`src/rtl/cp0_pkg.sv`:
```
// Shared coprocessor-0 definitions: register numbers, exception codes and
// the encodings of the PC-select and mfc0 read-select fields.
package cp0_pkg;

  localparam logic [4:0] CP0_STATUS = 5'd12;
  localparam logic [4:0] CP0_CAUSE  = 5'd13;
  localparam logic [4:0] CP0_EPC    = 5'd14;

  localparam logic [31:0] EXC_BASE_DEF   = 32'h0000_0008;
  localparam logic [31:0] STATUS_RST_DEF = 32'h0000_000F;
  localparam int          CNT_W_DEF      = 8;

  typedef enum logic [1:0] {
    EXC_INT = 2'b00,
    EXC_SYS = 2'b01,
    EXC_UNI = 2'b10,
    EXC_OVR = 2'b11
  } exc_code_e;

  typedef enum logic [1:0] {
    SELPC_SEQ = 2'b00,
    SELPC_EPC = 2'b01,
    SELPC_EXC = 2'b10
  } selpc_e;

  typedef enum logic [1:0] {
    MFC0_WB  = 2'b00,
    MFC0_STA = 2'b01,
    MFC0_CAU = 2'b10,
    MFC0_EPC = 2'b11
  } mfc0_e;

  // Interrupts and syscalls resume after the instruction; faults retry it.
  function automatic logic resumes_after(input exc_code_e code);
    return (code == EXC_INT) || (code == EXC_SYS);
  endfunction

endpackage

```
`src/rtl/cp0_regfile_irq_sync.sv`:
```
// Interrupt front end: two-flop synchroniser on the raw device level, rising
// edge detect on the synchronised level, and a pending latch cleared by inta.
module irq_sync
  import cp0_pkg::*;
(
  input  logic Clk,
  input  logic Reset,
  input  logic irq_in,
  input  logic inta,
  output logic intr
);

  logic sync1;
  logic sync2;
  logic sync_prev;
  logic pending;
  logic rise;

  assign rise = sync2 & ~sync_prev;

  // NOTE: sequential state uses non-blocking assignments so every flop
  // samples the pre-edge value of its neighbours, which is what makes the
  // synchroniser chain shift by exactly one stage per clock.
  always_ff @(posedge Clk) begin
    if (Reset) begin
      sync1     <= 1'b0;
      sync2     <= 1'b0;
      sync_prev <= 1'b0;
      pending   <= 1'b0;
    end else begin
      sync1     <= irq_in;
      sync2     <= sync1;
      sync_prev <= sync2;
      // A fresh edge beats a simultaneous acknowledge so it is never lost.
      if (rise)
        pending <= 1'b1;
      else if (inta)
        pending <= 1'b0;
    end
  end

  assign intr = pending;

endmodule

```
`src/rtl/cp0_regfile.sv`:
```
// Coprocessor-0 register file: Status/Cause/EPC, exception counter,
// next-PC select and the mfc0 writeback mux for the single-cycle core.
module cp0_regfile
  import cp0_pkg::*;
#(
  parameter logic [31:0] EXC_BASE   = EXC_BASE_DEF,
  parameter logic [31:0] STATUS_RST = STATUS_RST_DEF,
  parameter int          CNT_W      = CNT_W_DEF
) (
  input  logic             Clk,
  input  logic             Reset,
  input  logic             irq_in,
  output logic             intr,
  input  logic             inta,
  input  logic             exc,
  input  logic             wsta,
  input  logic             wcau,
  input  logic             wepc,
  input  logic             mtc0,
  input  logic [1:0]       mfc0,
  input  logic [1:0]       selpc,
  input  logic [31:0]      cause_in,
  input  logic [31:0]      wdata,
  input  logic [31:0]      pc,
  input  logic [31:0]      pc_next,
  input  logic [31:0]      wb_in,
  output logic [31:0]      c0_rdata,
  output logic [31:0]      npc,
  output logic [31:0]      sta,
  output logic [CNT_W-1:0] exc_count
);

  logic [31:0] status;
  logic [31:0] cause;
  logic [31:0] epc;
  logic        eret;
  exc_code_e   exc_code;

  // mtc0 is already decoded into wsta/wcau/wepc by the control unit.
  logic unused_mtc0;
  assign unused_mtc0 = mtc0;

  assign eret     = wsta && (selpc == SELPC_EPC);
  assign exc_code = exc_code_e'(cause_in[3:2]);

  always_ff @(posedge Clk) begin
    if (Reset) begin
      status    <= STATUS_RST;
      cause     <= '0;
      epc       <= '0;
      exc_count <= '0;
    end else begin
      // Status acts as a 4-bit mask stack: exc pushes, eret pops.
      if (exc)
        status <= {status[27:0], 4'h0};
      else if (eret)
        status <= {4'h0, status[31:4]};
      else if (wsta)
        status <= wdata;

      if (exc)
        cause <= cause_in;
      else if (wcau)
        cause <= wdata;

      if (exc)
        epc <= resumes_after(exc_code) ? pc_next : pc;
      else if (wepc)
        epc <= wdata;

      if (exc && (exc_count != '1))
        exc_count <= exc_count + 1'b1;
    end
  end

  // NOTE: every output of a combinational block gets a default before the
  // case so no path leaves it unassigned and no latch is inferred.
  always_comb begin
    npc = pc_next;
    case (selpc)
      SELPC_SEQ: npc = pc_next;
      SELPC_EPC: npc = epc;
      default:   npc = EXC_BASE;
    endcase
  end

  always_comb begin
    c0_rdata = wb_in;
    case (mfc0)
      MFC0_WB:  c0_rdata = wb_in;
      MFC0_STA: c0_rdata = status;
      MFC0_CAU: c0_rdata = cause;
      MFC0_EPC: c0_rdata = epc;
      default:  c0_rdata = wb_in;
    endcase
  end

  assign sta = status;

  irq_sync u_irq_sync (
    .Clk    (Clk),
    .Reset  (Reset),
    .irq_in (irq_in),
    .inta   (inta),
    .intr   (intr)
  );

endmodule
```
`config.mk`:
```
export PLATFORM = ihp-sg13g2
export DESIGN_NAME = cp0_regfile
export DESIGN_NICKNAME = d
export VERILOG_FILES = /design/src/rtl/cp0_pkg.sv /design/src/rtl/cp0_regfile_irq_sync.sv /design/src/rtl/cp0_regfile.sv
export SDC_FILE = /design/constraint.sdc
export NUM_CORES = 1
export LEC_CHECK = 0
export BUFFER_PORTS_ARGS = -buffer_cell sg13g2_buf_2
export CORE_ASPECT_RATIO = 1.75
export CORE_UTILIZATION = 25
export CTS_BUF_LIST = sg13g2_buf_2 sg13g2_buf_4 sg13g2_buf_8
export DETAILED_ROUTE_END_ITERATION = 12
export PLACE_DENSITY = 0.43
export SYNTH_ARGS = -nofsm -noshare
export SYNTH_HDL_FRONTEND = slang
export SYNTH_HIERARCHICAL = 1
export SYNTH_SLANG_ARGS = --single-unit
```
`constraint.sdc`:
```
create_clock -name Clk -period 1.8 [get_ports Clk]
set_input_delay 0.09 -clock Clk [delete_from_list [all_inputs] [get_ports Clk]]
set_output_delay 0.09 -clock Clk [all_outputs]
set_load 0.01 [all_outputs]
```
==> metrics.cfg, run 1 <==
[floorplan]
core_area_um2=54230
die_h_um=345.7
initial_core_util=0.2542
pin_count=278
die_w_um=212.5
die_area_um2=73460
num_tap_cells=0
rows=81

[critical_path]
cp_num_buf_inv=5
crit_fanout=8
endpoint_kind=output pin
worst_path_max_delay_cell=buf_1
crit_path_start_kind=primary input
criticalPathCategory=in -> out
required_ns=1.71
cp_slowest_stage_delay_ns=0.22
crit_family=buffers and inverters
path_common_cell=buf_1
crit_arrival_ns=1.13
path_cells=buf_2 -> buf_1 -> buf_1 -> buf_1 -> mux2_1 -> or2_1 -> buf_2

[yosys]
synthTopCellsByCount=mux2_1, dfrbpq_1, nor2b_1
syn_area_um2=13790
synth_top_area_frac=0.3837
ys_seq_area_frac=0.3837
synth_most_common_cell=mux2_1
syn_inst=824
yosysUniqueCellTypes=26
synth.avg_cell_area_um2=16.73
yosys.area.top_type=dfrbpq_1
ys_ff_latch=108
netlist_top_cells_area=dfrbpq_1, mux2_1, mux4_1, nor2b_1, a21oi_1
yosys_warnings=4
synth_flop_cell=dfrbpq_1

[cts]
clkLatencyLatePin_ns=0.25
cts_htree_levels=4
cts_buffers=17
ctsRootBufferMaster=buf_8
clk_pin_slew_worst_paths_ns=0.03
clock_sinks=108
clockBufferDepth=2
postCtsSetupBuffers=0
cts_tree=built
cts_resized=0
holdBufCountCts=16

[status]
failed_checks=max-fanout violations
status=finished with violations

[timing]
fmax_mhz=821.9
drv_fanout=1
clock_skew_ns=0.007782
whs_ns=0.03142
fin_crit_sh=0.6759
worst_pin_slew_ns=0.3831
fin_setup_tns_ns=0
rsz0062_at_grt=false
slew_headroom=0.8472
finalSetupViolations=0
post-route-min-period_ns=1.217
hold_violations=0
finalMaxSlewViolations=0

[power]
power.density_nw_per_um2=333.3
power.total_mw=5.979
p_leak_nw=2326
vdd_drop_max_mv=4.377

[cells_and_area]
nNetsFinal=1457
antenna_cells=0
multi_input_comb_area_um2=7646
nFillCells=3749
drive_gt1_frac=0.2418
area_delta_synth_final_pct=30.08
regArea_um2=5291

[drt]
detail-route-antenna-nets=0
viasPerCell=5.530
wl_per_cell_um=33.72
drc_errors=0
drtIter0Drc=337
via_count=7111
drtPass1Iterations=5
drt_wl_total_um=43360

[placed_design]
hpwl_um=35650
io_buffers=276
gp_congestion=0.5310

[global_route]
track_usage=0.07763
grt_start_max_net_pins=17
grt_first_pass_wirelength_um=62000
antenna_found_initial=0
gr-total-overflow=0
grt_pass1_vias=7603

[run]
max_cap_viol_count=0

[worst_hold_path]
min_path_type=in -> reg

[worst register-to-register path, stage by stage, from the launching register on]
cell and delay (ns):
dfrbpq_1 0.24, and4_1 0.23, nand4_1 0.26, a21oi_1 0.12
[per-layer routing]
layer	vias up	wire length [um]	GRT usage
Metal1	3816	-	-
Metal2	3227	25010	0.2040
Metal3	68	17950	0.1148
Metal4	0	410	0
Metal5	-	0	0
[area by class of cell]
type / count / share of cell area
clock inverters: 4 / 0.001214
tie cells: 108 / 0.04370
clock buffers: 17 / 0.02236
repair buffers: 416 / 0.2093
inverters: 7 / 0.002124
flip-flops and latches: 108 / 0.2950
multi-input cells: 626 / 0.4263
[registers in the layout, indices dropped and copies added, names as in the netlist]
register / count
exc_count: 8
u_irq_sync/sync2: 1
u_irq_sync/intr: 1
epc: 32
cause: 32
u_irq_sync/sync1: 1
u_irq_sync/sync_prev: 1
sta: 32
[cells by family (layout without fill, tap and decap cells)]
family,after synthesis,count (layout),share of synthesized area
compound gates,141,141,0.09580
buf+inv,88,444,0.06067
flops,108,108,0.3837
mux,158,158,0.2542
other cells,2,108,0.001053
simple gates,327,327,0.2045
[per-stage QoR]
step	area, um2	instances	utilization	worst slack (ns)
2_1_floorplan	14560	930	-	0.9080
3_3_place_gp	17150	1243	0.3163	0.4985
3_5_place_dp	17150	1243	0.3163	0.5135
4_1_cts	17840	1280	0.3289	0.5312
5_1_grt	17940	1286	0.3307	0.4517
6_report	17940	1286	0.3307	0.5833
[power breakdown]
| group | internal (mW) | switching [mW] | total [mW] |
|---|---|---|---|
| sequential | 3.42 | 0.111 | 3.53 |
| clock | 0.697 | 0.643 | 1.34 |
| combinational | 0.599 | 0.508 | 1.11 |
| total | 4.71 | 1.26 | 5.98 |
[path summary, 6_finish.rpt]
check                              startpoint                           to  slack (ns)  cells past startpoint
setup / recovery                     selpc[0]                       npc[3]        0.58                      7
hold / removal                   cause_in[11]       cause[11]$_SDFFE_PP0P_        0.03                      3
setup reg to reg    exc_count[3]$_SDFFE_PP0P_    exc_count[3]$_SDFFE_PP0P_        0.82                      3
hold reg to reg   u_irq_sync/sync1$_SDFF_PP0_  u_irq_sync/sync2$_SDFF_PP0_        0.26                      1
[cell usage in the layout, fill, tap and decap left out]
cell / synthesis / final
a21oi_1: 75 / 75
a21o_1: 4 / 4
and4_1: 4 / 4
tiehi: 2 / 108
inv_1: 7 / 11
a21oi_2: 1 / 1
buf_8: 6 / 17
dfrbpq_1: 108 / 108
and2_1: 3 / 3
nor2_2: 1 / 1
o21ai_1: 57 / 57
nand3_1: 31 / 31
mux2_1: 126 / 126
mux4_1: 32 / 32
and3_1: 1 / 1
nand4_1: 1 / 1
dlygate4sd3_1: 0 / 22
nand2b_1: 71 / 71
buf_2: 26 / 291
buf_4: 9 / 1
nor2b_1: 84 / 84
nor3_1: 33 / 33
a221oi_1: 4 / 4
nor2_1: 33 / 33
nand2_1: 64 / 64
buf_1: 40 / 102
or2_1: 1 / 1
Note: power is estimated with default switching activity, not from simulation.
==> run 2, diff against run 1 <==
ABC_AREA = 1   (was default)
PLACE_DENSITY = 0.46   (was 0.43)
clock period = 1 ns   (was 1.8 ns; I/O delays follow)
==> run 2 against run 1 <==
  * The run ends with max-fanout violations, negative setup slack unresolved
  * Die area shrank 8.3%
  * Setup slack lost 0.59 ns
  * Worst hold slack lost 0.0059 ns
  * Sequential power grew 78%
  * Non-clock buffer count grew 34
  * Flip-flop and latch count is the same
  * Critical endpoint is now exc_count[4]$_SDFFE_PP0P_
==> metrics.cfg, run 2 <==
[status]
status=finished with violations
failed_checks=max-fanout violations, negative setup slack

[global_route]
antenna_found_initial=0  ; unchanged
grt_start_max_net_pins=17  ; unchanged
gr-total-overflow=0  ; unchanged
track_usage=0.09323  ; +0.01560
grt_pass1_vias=8157  ; +7.3%
grt_first_pass_wirelength_um=67130  ; +8.3%

[drt]
wl_per_cell_um=34.86  ; +3.4%
drt_wl_total_um=47800  ; +10%
drc_errors=0  ; unchanged
viasPerCell=5.846  ; +5.7%
drtIter0Drc=497  ; +47%
via_count=8015  ; +13%
drtPass1Iterations=5  ; unchanged
detail-route-antenna-nets=0  ; unchanged

[timing]
post-route-min-period_ns=1.002
whs_ns=0.02549  ; -0.005933 ns
rsz0062_at_grt=true
slew_headroom=0.8953  ; +0.04810
fmax_mhz=997.6
fin_crit_sh=1.002
finalMaxSlewViolations=0  ; unchanged
hold_violations=0  ; unchanged
setup_slack_ns=-0.002392  ; -0.5857 ns
fin_setup_tns_ns=-0.002772  ; -0.002772 ns
finalSetupViolations=2  ; +2
clock_skew_ns=0.004328  ; -0.003454 ns
worst_pin_slew_ns=0.2625  ; -0.1206 ns
drv_fanout=1  ; unchanged

[cells_and_area]
drive_gt1_frac=0.2903  ; +0.04846
regArea_um2=5296  ; +0.10%
nNetsFinal=1542  ; +5.8%
antenna_cells=0  ; unchanged
fin_area_um2=17270  ; -3.7%
nFillCells=3374  ; -10%
layout_commonest_cell=buf_2
multi_input_comb_area_um2=5919  ; -23%
layoutNonFillerInstCount=1371  ; +6.6%
layout_common_cells=buf_2, a22oi_1, tiehi, dfrbpq_1, o21ai_1
area_delta_synth_final_pct=38.41

[critical_path]
crit_path_start_kind=register
criticalPathCategory=reg -> reg
crit_arrival_ns=1.13  ; about the same
path_common_cell=nand2_2
endpoint_kind=register
cp_slowest_stage_delay_ns=0.20  ; -0.02 ns
worst_path_max_delay_cell=dfrbpq_2
r2r_setup_slack_ns=-0.002  ; -0.82 ns
required_ns=1.12  ; -0.59 ns
crit_fanout=6  ; -2
crit_family=simple AND/OR/NAND/NOR gates
path_cells=nand2_2 -> nor3_2 -> nand4_1 -> buf_2 -> nand2_2 -> nand2_1 -> a21oi_2
cp_num_buf_inv=1  ; -4

[floorplan]
die_area_um2=67400  ; -8.3%
num_tap_cells=0  ; unchanged
initial_core_util=0.2545  ; about the same
die_w_um=203.9  ; -4.1%
die_h_um=330.6  ; -4.4%
pin_count=278  ; unchanged
rows=77  ; -4.9%
core_area_um2=49040  ; -9.6%

[placed_design]
io_buffers=276  ; unchanged
dp_cells=1320  ; +6.2%
hpwl_um=39290  ; +10%
place_area_um2=16380  ; -4.5%
gp_congestion=0.5379  ; +1.3%

[power]
power.density_nw_per_um2=610.3  ; +83%
vdd_drop_max_mv=6.327  ; +45%
p_leak_nw=2052  ; -12%
intPower_mw=8.222  ; +74%
power.total_mw=10.54  ; +76%
pwr-share-seq=0.598  ; +0.008
p_sw_frac=0.2198  ; +0.008755
p_sw_mw=2.317  ; +84%
share_comb_of_total_power=0.172  ; -0.013
p_clk_frac=0.230  ; +0.005

[yosys]
synthTopCellsByCount=a22oi_1, dfrbpq_1, o21ai_1
ys_ff_latch=108  ; unchanged
synth.avg_cell_area_um2=14.25  ; -15%
synth_most_common_cell=a22oi_1
synth_xor_area_frac=0.004654  ; +0.004654
syn_inst=876  ; +6.3%
syn_area_um2=12480  ; -9.5%
synth_flop_cell=dfrbpq_1
yosys.area.top_type=dfrbpq_1
ys_seq_area_frac=0.4241  ; +0.04038
netlist_top_cells_area=dfrbpq_1, a22oi_1, o21ai_1, a21oi_1, nand2_1
synthSimpleGateAreaFrac=0.1994  ; -0.005098
synth_compound_area_frac=0.2697  ; +0.1739
yosysUniqueCellTypes=28  ; +7.7%
synth_comb_area_leader=compound AO/OA/AOI/OAI gates
yosys_warnings=4  ; unchanged
muxShareOfSynthArea=0  ; -0.2542
synth_top_area_frac=0.4241  ; +0.04038

[cts]
clockBufferDepth=2  ; unchanged
cts_tree=built
clkLatencyLatePin_ns=0.24  ; about the same
ctsRootBufferMaster=buf_8
clock_sinks=108  ; unchanged
cts_buffers=17  ; unchanged
cts_htree_levels=4  ; unchanged
clk_pin_slew_worst_paths_ns=0.04  ; about the same

[run]
max_cap_viol_count=0  ; unchanged

[worst_hold_path]
min_path_type=in -> reg

## run 2: cell count changes in the layout (fill, tap and decap cells not counted), moves of 28 or more
| cell | delta |
|---|---|
| mux2_1 | -126 |
| nor3_1 | -30 |
| mux4_1 | -32 |
| a221oi_1 | +31 |
| buf_1 | -32 |
| buf_2 | +28 |
| a22oi_1 | +118 |
| inv_1 | +49 |
| o21ai_1 | +36 |
| nor2b_1 | -55 |
## run 2: routing by layer
layer / wire [um] / up-vias / track usage
Metal4: 2066 / 0 / 0.003381
Metal5: 0 / - / 0
Metal2: 25430 / 3719 / 0.2425
Metal3: 20300 / 205 / 0.1390
Metal1: - / 4091 / -
## run 2: cells by family after synthesis
| group | count (synthesis) |
|---|---|
| and+or+nand+nor | 294 |
| AOI/OAI and AO/OA | 325 |
| buffers and inverters | 143 |
| xor gates and xnor gates | 4 |
| DFF | 108 |
| other | 2 |
## run 2: worst min-delay path, cell delays in order
cell     delay (ns)
buf_2          0.07
nand3_1        0.05
a21oi_1        0.06
## run 2: layout make-up
type                    instances  area share
tie cells                     108     0.04538
flip-flops and latches        108      0.3066
inverters                      61     0.01996
repair buffers                450      0.2609
clock buffers                  17     0.02321
clock inverters                 4    0.001261
multi-input cells             623      0.3426
## run 2: final timing paths
path | startpoint | endpoint | cells after the start
setup / recovery | exc_count[1]$_SDFFE_PP0P_ | exc_count[4]$_SDFFE_PP0P_ | 7
hold / removal | wdata[7] | cause[7]$_SDFFE_PP0P_ | 3
setup reg to reg | exc_count[1]$_SDFFE_PP0P_ | exc_count[4]$_SDFFE_PP0P_ | 7
hold reg to reg | u_irq_sync/sync1$_SDFF_PP0_ | u_irq_sync/sync2$_SDFF_PP0_ | 1
## run 2: what timing repair did
action	4_1_cts	5_1_grt
setup endpoints to repair	3	22
setup buffers	0	4
pin swaps	0	2
cloned	0	0
hold buffers	25	1
gates resized for setup	1	6
endpoints found under the hold margin	22	1
## run 2: per-stage QoR
step / utilization / worst slack (ns)
6_report: 0.3522 / -0.002392
5_1_grt: 0.3522 / -0.05929
4_1_cts: 0.3509 / 0.01343
3_5_place_dp: 0.3340 / -0.03501
3_3_place_gp: 0.3340 / -0.03852
2_1_floorplan: - / 0.1005
## run 2: power groups by stage
stage | sequential, mW | combinational, mW | clock, mW
after detailed placement | 6.36 | 1.76 | 0
after global routing | 6.32 | 2.01 | 2.66
after floorplan | 6.31 | 0.845 | 0
after global placement | 6.36 | 1.75 | 0
final | 6.30 | 1.81 | 2.43
after CTS | 6.30 | 1.83 | 2.52
==> run 3, diff against run 2 <==
SETUP_SLACK_MARGIN = 0.5   (was default)
==> run 3 against run 2 <==
  * The run ends with max-fanout violations unresolved
  * Sequential power hardly changed
  * Global-route usage is 0.69 points higher
  * Critical path type unchanged
  * Via count is 6.6% higher
  * Setup slack better by 0.096 ns
  * Sequential share of layout area is 5.6 points lower
  * Clock skew is 0.0012 ns higher
  * Flip-flop and latch count stayed put
==> metrics.cfg, run 3 (synthesis gave the netlist of run 2 again) <==
[status]
status=finished with violations
failed_checks=max-fanout violations

[cells_and_area]
nFillCells=3146  ; -6.8%
nNetsFinal=1697  ; +10%
layout_commonest_cell=buf_2
fin_area_um2=21600  ; +25%
drive_gt1_frac=0.4209  ; +0.1307
antenna_cells=0  ; unchanged
layout_common_cells=buf_2, buf_8, buf_1, a22oi_1, tiehi
area_delta_synth_final_pct=73.06

[drt]
detail-route-antenna-nets=0  ; unchanged
drtPass1Iterations=5  ; unchanged
via_count=8542  ; +6.6%
wl_per_cell_um=33.58  ; -3.7%
drt_wl_total_um=51610  ; +8.0%
viasPerCell=5.558  ; -4.9%
drtIter0Drc=461  ; -7.2%
drc_errors=0  ; unchanged

[critical_path]
criticalPathCategory=reg -> reg
r2r_setup_slack_ns=0.09  ; +0.10 ns
endpoint_kind=register
crit_path_start_kind=register
crit_fanout=6  ; unchanged
crit_arrival_ns=1.03  ; -0.10 ns
required_ns=1.12  ; about the same

[global_route]
grt_start_max_net_pins=17  ; unchanged
track_usage=0.1001  ; +0.006860
grt_pass1_vias=8752  ; +7.3%
antenna_found_initial=0  ; unchanged
gr-total-overflow=0  ; unchanged
grt_first_pass_wirelength_um=71980  ; +7.2%

[timing]
finalSetupViolations=0  ; -2
rsz0062_at_grt=true
setup_slack_ns=0.09332  ; +0.09571 ns
hold_violations=0  ; unchanged
slew_headroom=0.9163  ; +0.02097
clock_skew_ns=0.005480  ; +0.001152 ns
finalMaxSlewViolations=0  ; unchanged
drv_fanout=1  ; unchanged
fmax_mhz=1103  ; +11%
worst_pin_slew_ns=0.2100  ; -0.05258 ns
fin_crit_sh=0.9067  ; -0.09571
post-route-min-period_ns=0.9067  ; -0.09571 ns

[placed_design]
place_area_um2=16780  ; +2.5%
pre_cts_slack_ns=-0.08097  ; -0.04596 ns
io_buffers=276  ; unchanged
hpwl_um=38790  ; -1.3%
gp_congestion=0.5319  ; -1.1%

[floorplan]
die_w_um=203.9  ; unchanged
initial_core_util=0.2545  ; unchanged
rows=77  ; unchanged
die_area_um2=67400  ; unchanged
num_tap_cells=0  ; unchanged
core_area_um2=49040  ; unchanged
pin_count=278  ; unchanged
die_h_um=330.6  ; unchanged

[cts]
clkLatencyLatePin_ns=0.25  ; about the same
clock_sinks=108  ; unchanged
cts_buffers=17  ; unchanged
clockBufferDepth=2  ; unchanged
ctsRootBufferMaster=buf_8
cts_tree=built
clk_pin_slew_worst_paths_ns=0.04  ; about the same
cts_htree_levels=4  ; unchanged

[run]
max_cap_viol_count=0  ; unchanged

[power]
p_leak_nw=1891  ; -7.8%
vdd_drop_max_mv=9.674  ; +53%
power.density_nw_per_um2=541.9  ; -11%

[worst_hold_path]
min_path_type=in -> reg

==> run 3: where the power goes <==
part | total [mW] | internal (mW) | switching (mW)
Clock | 2.69 | 1.47 | 1.22
Sequential | 6.32 | 6.19 | 0.126
Combinational | 2.69 | 1.48 | 1.21
==> run 3: layer usage <==
metal / GRT usage / routed length (um) / vias to the layer above
Metal1: - / - / 4422
Metal2: 0.2570 / 28550 / 3966
Metal3: 0.1508 / 21670 / 154
Metal4: 0.004906 / 1386 / 0
Metal5: 0 / 0 / -
==> run 3: worst paths after layout <==
check	from	end	depth (start not counted)
hold / removal	wdata[8]	cause[8]$_SDFFE_PP0P_	3
hold reg to reg	u_irq_sync/sync1$_SDFF_PP0_	u_irq_sync/sync2$_SDFF_PP0_	1
setup reg to reg	exc_count[3]$_SDFFE_PP0P_	exc_count[3]$_SDFFE_PP0P_	7
setup / recovery	exc_count[3]$_SDFFE_PP0P_	exc_count[3]$_SDFFE_PP0P_	7
==> run 3: stage by stage <==
step	setup TNS (ns)	cells	util	hold WS, ns	total power [mW]
final	0	1537	0.4404	0.004299	11.70
after global routing	0	1537	0.4404	-0.03011	12.20
after CTS	0	1484	0.4177	-0.02386	11.58
after detailed placement	-0.4346	1327	0.3422	0.2174	8.197
after global placement	0	1326	0.3421	0.2177	8.190
after floorplan	0	982	-	0.1028	7.314
==> run 3: worst max-delay path: stages, from the launching register on <==
cell and delay, ns:
dfrbpq_2 0.21, inv_4 0.04, nor3_2 0.09, nand4_1 0.10
buf_2 0.13, nand2_2 0.08, nand2_2 0.07, a21oi_2 0.06
==> run 3: timing repair <==
action,in CTS,in global routing
hold buffers,9,3
endpoints found under the setup margin,209,196
resized for setup,284,95
setup buffers,116,50
hold endpoints to repair,23,19
pin swaps,122,116
==> run 3: layout make-up <==
cell class / count / area (um2) / share of cell area
Tie cell: 108 / 783.8 / 0.03629
Clock inverter: 4 / 21.77 / 0.001008
Multi-Input combinational cell: 623 / 6027 / 0.2791
Inverter: 61 / 482.6 / 0.02235
Clock buffer: 28 / 500.8 / 0.02319
Sequential cell: 108 / 5421 / 0.2510
Timing Repair Buffer: 605 / 8359 / 0.3870
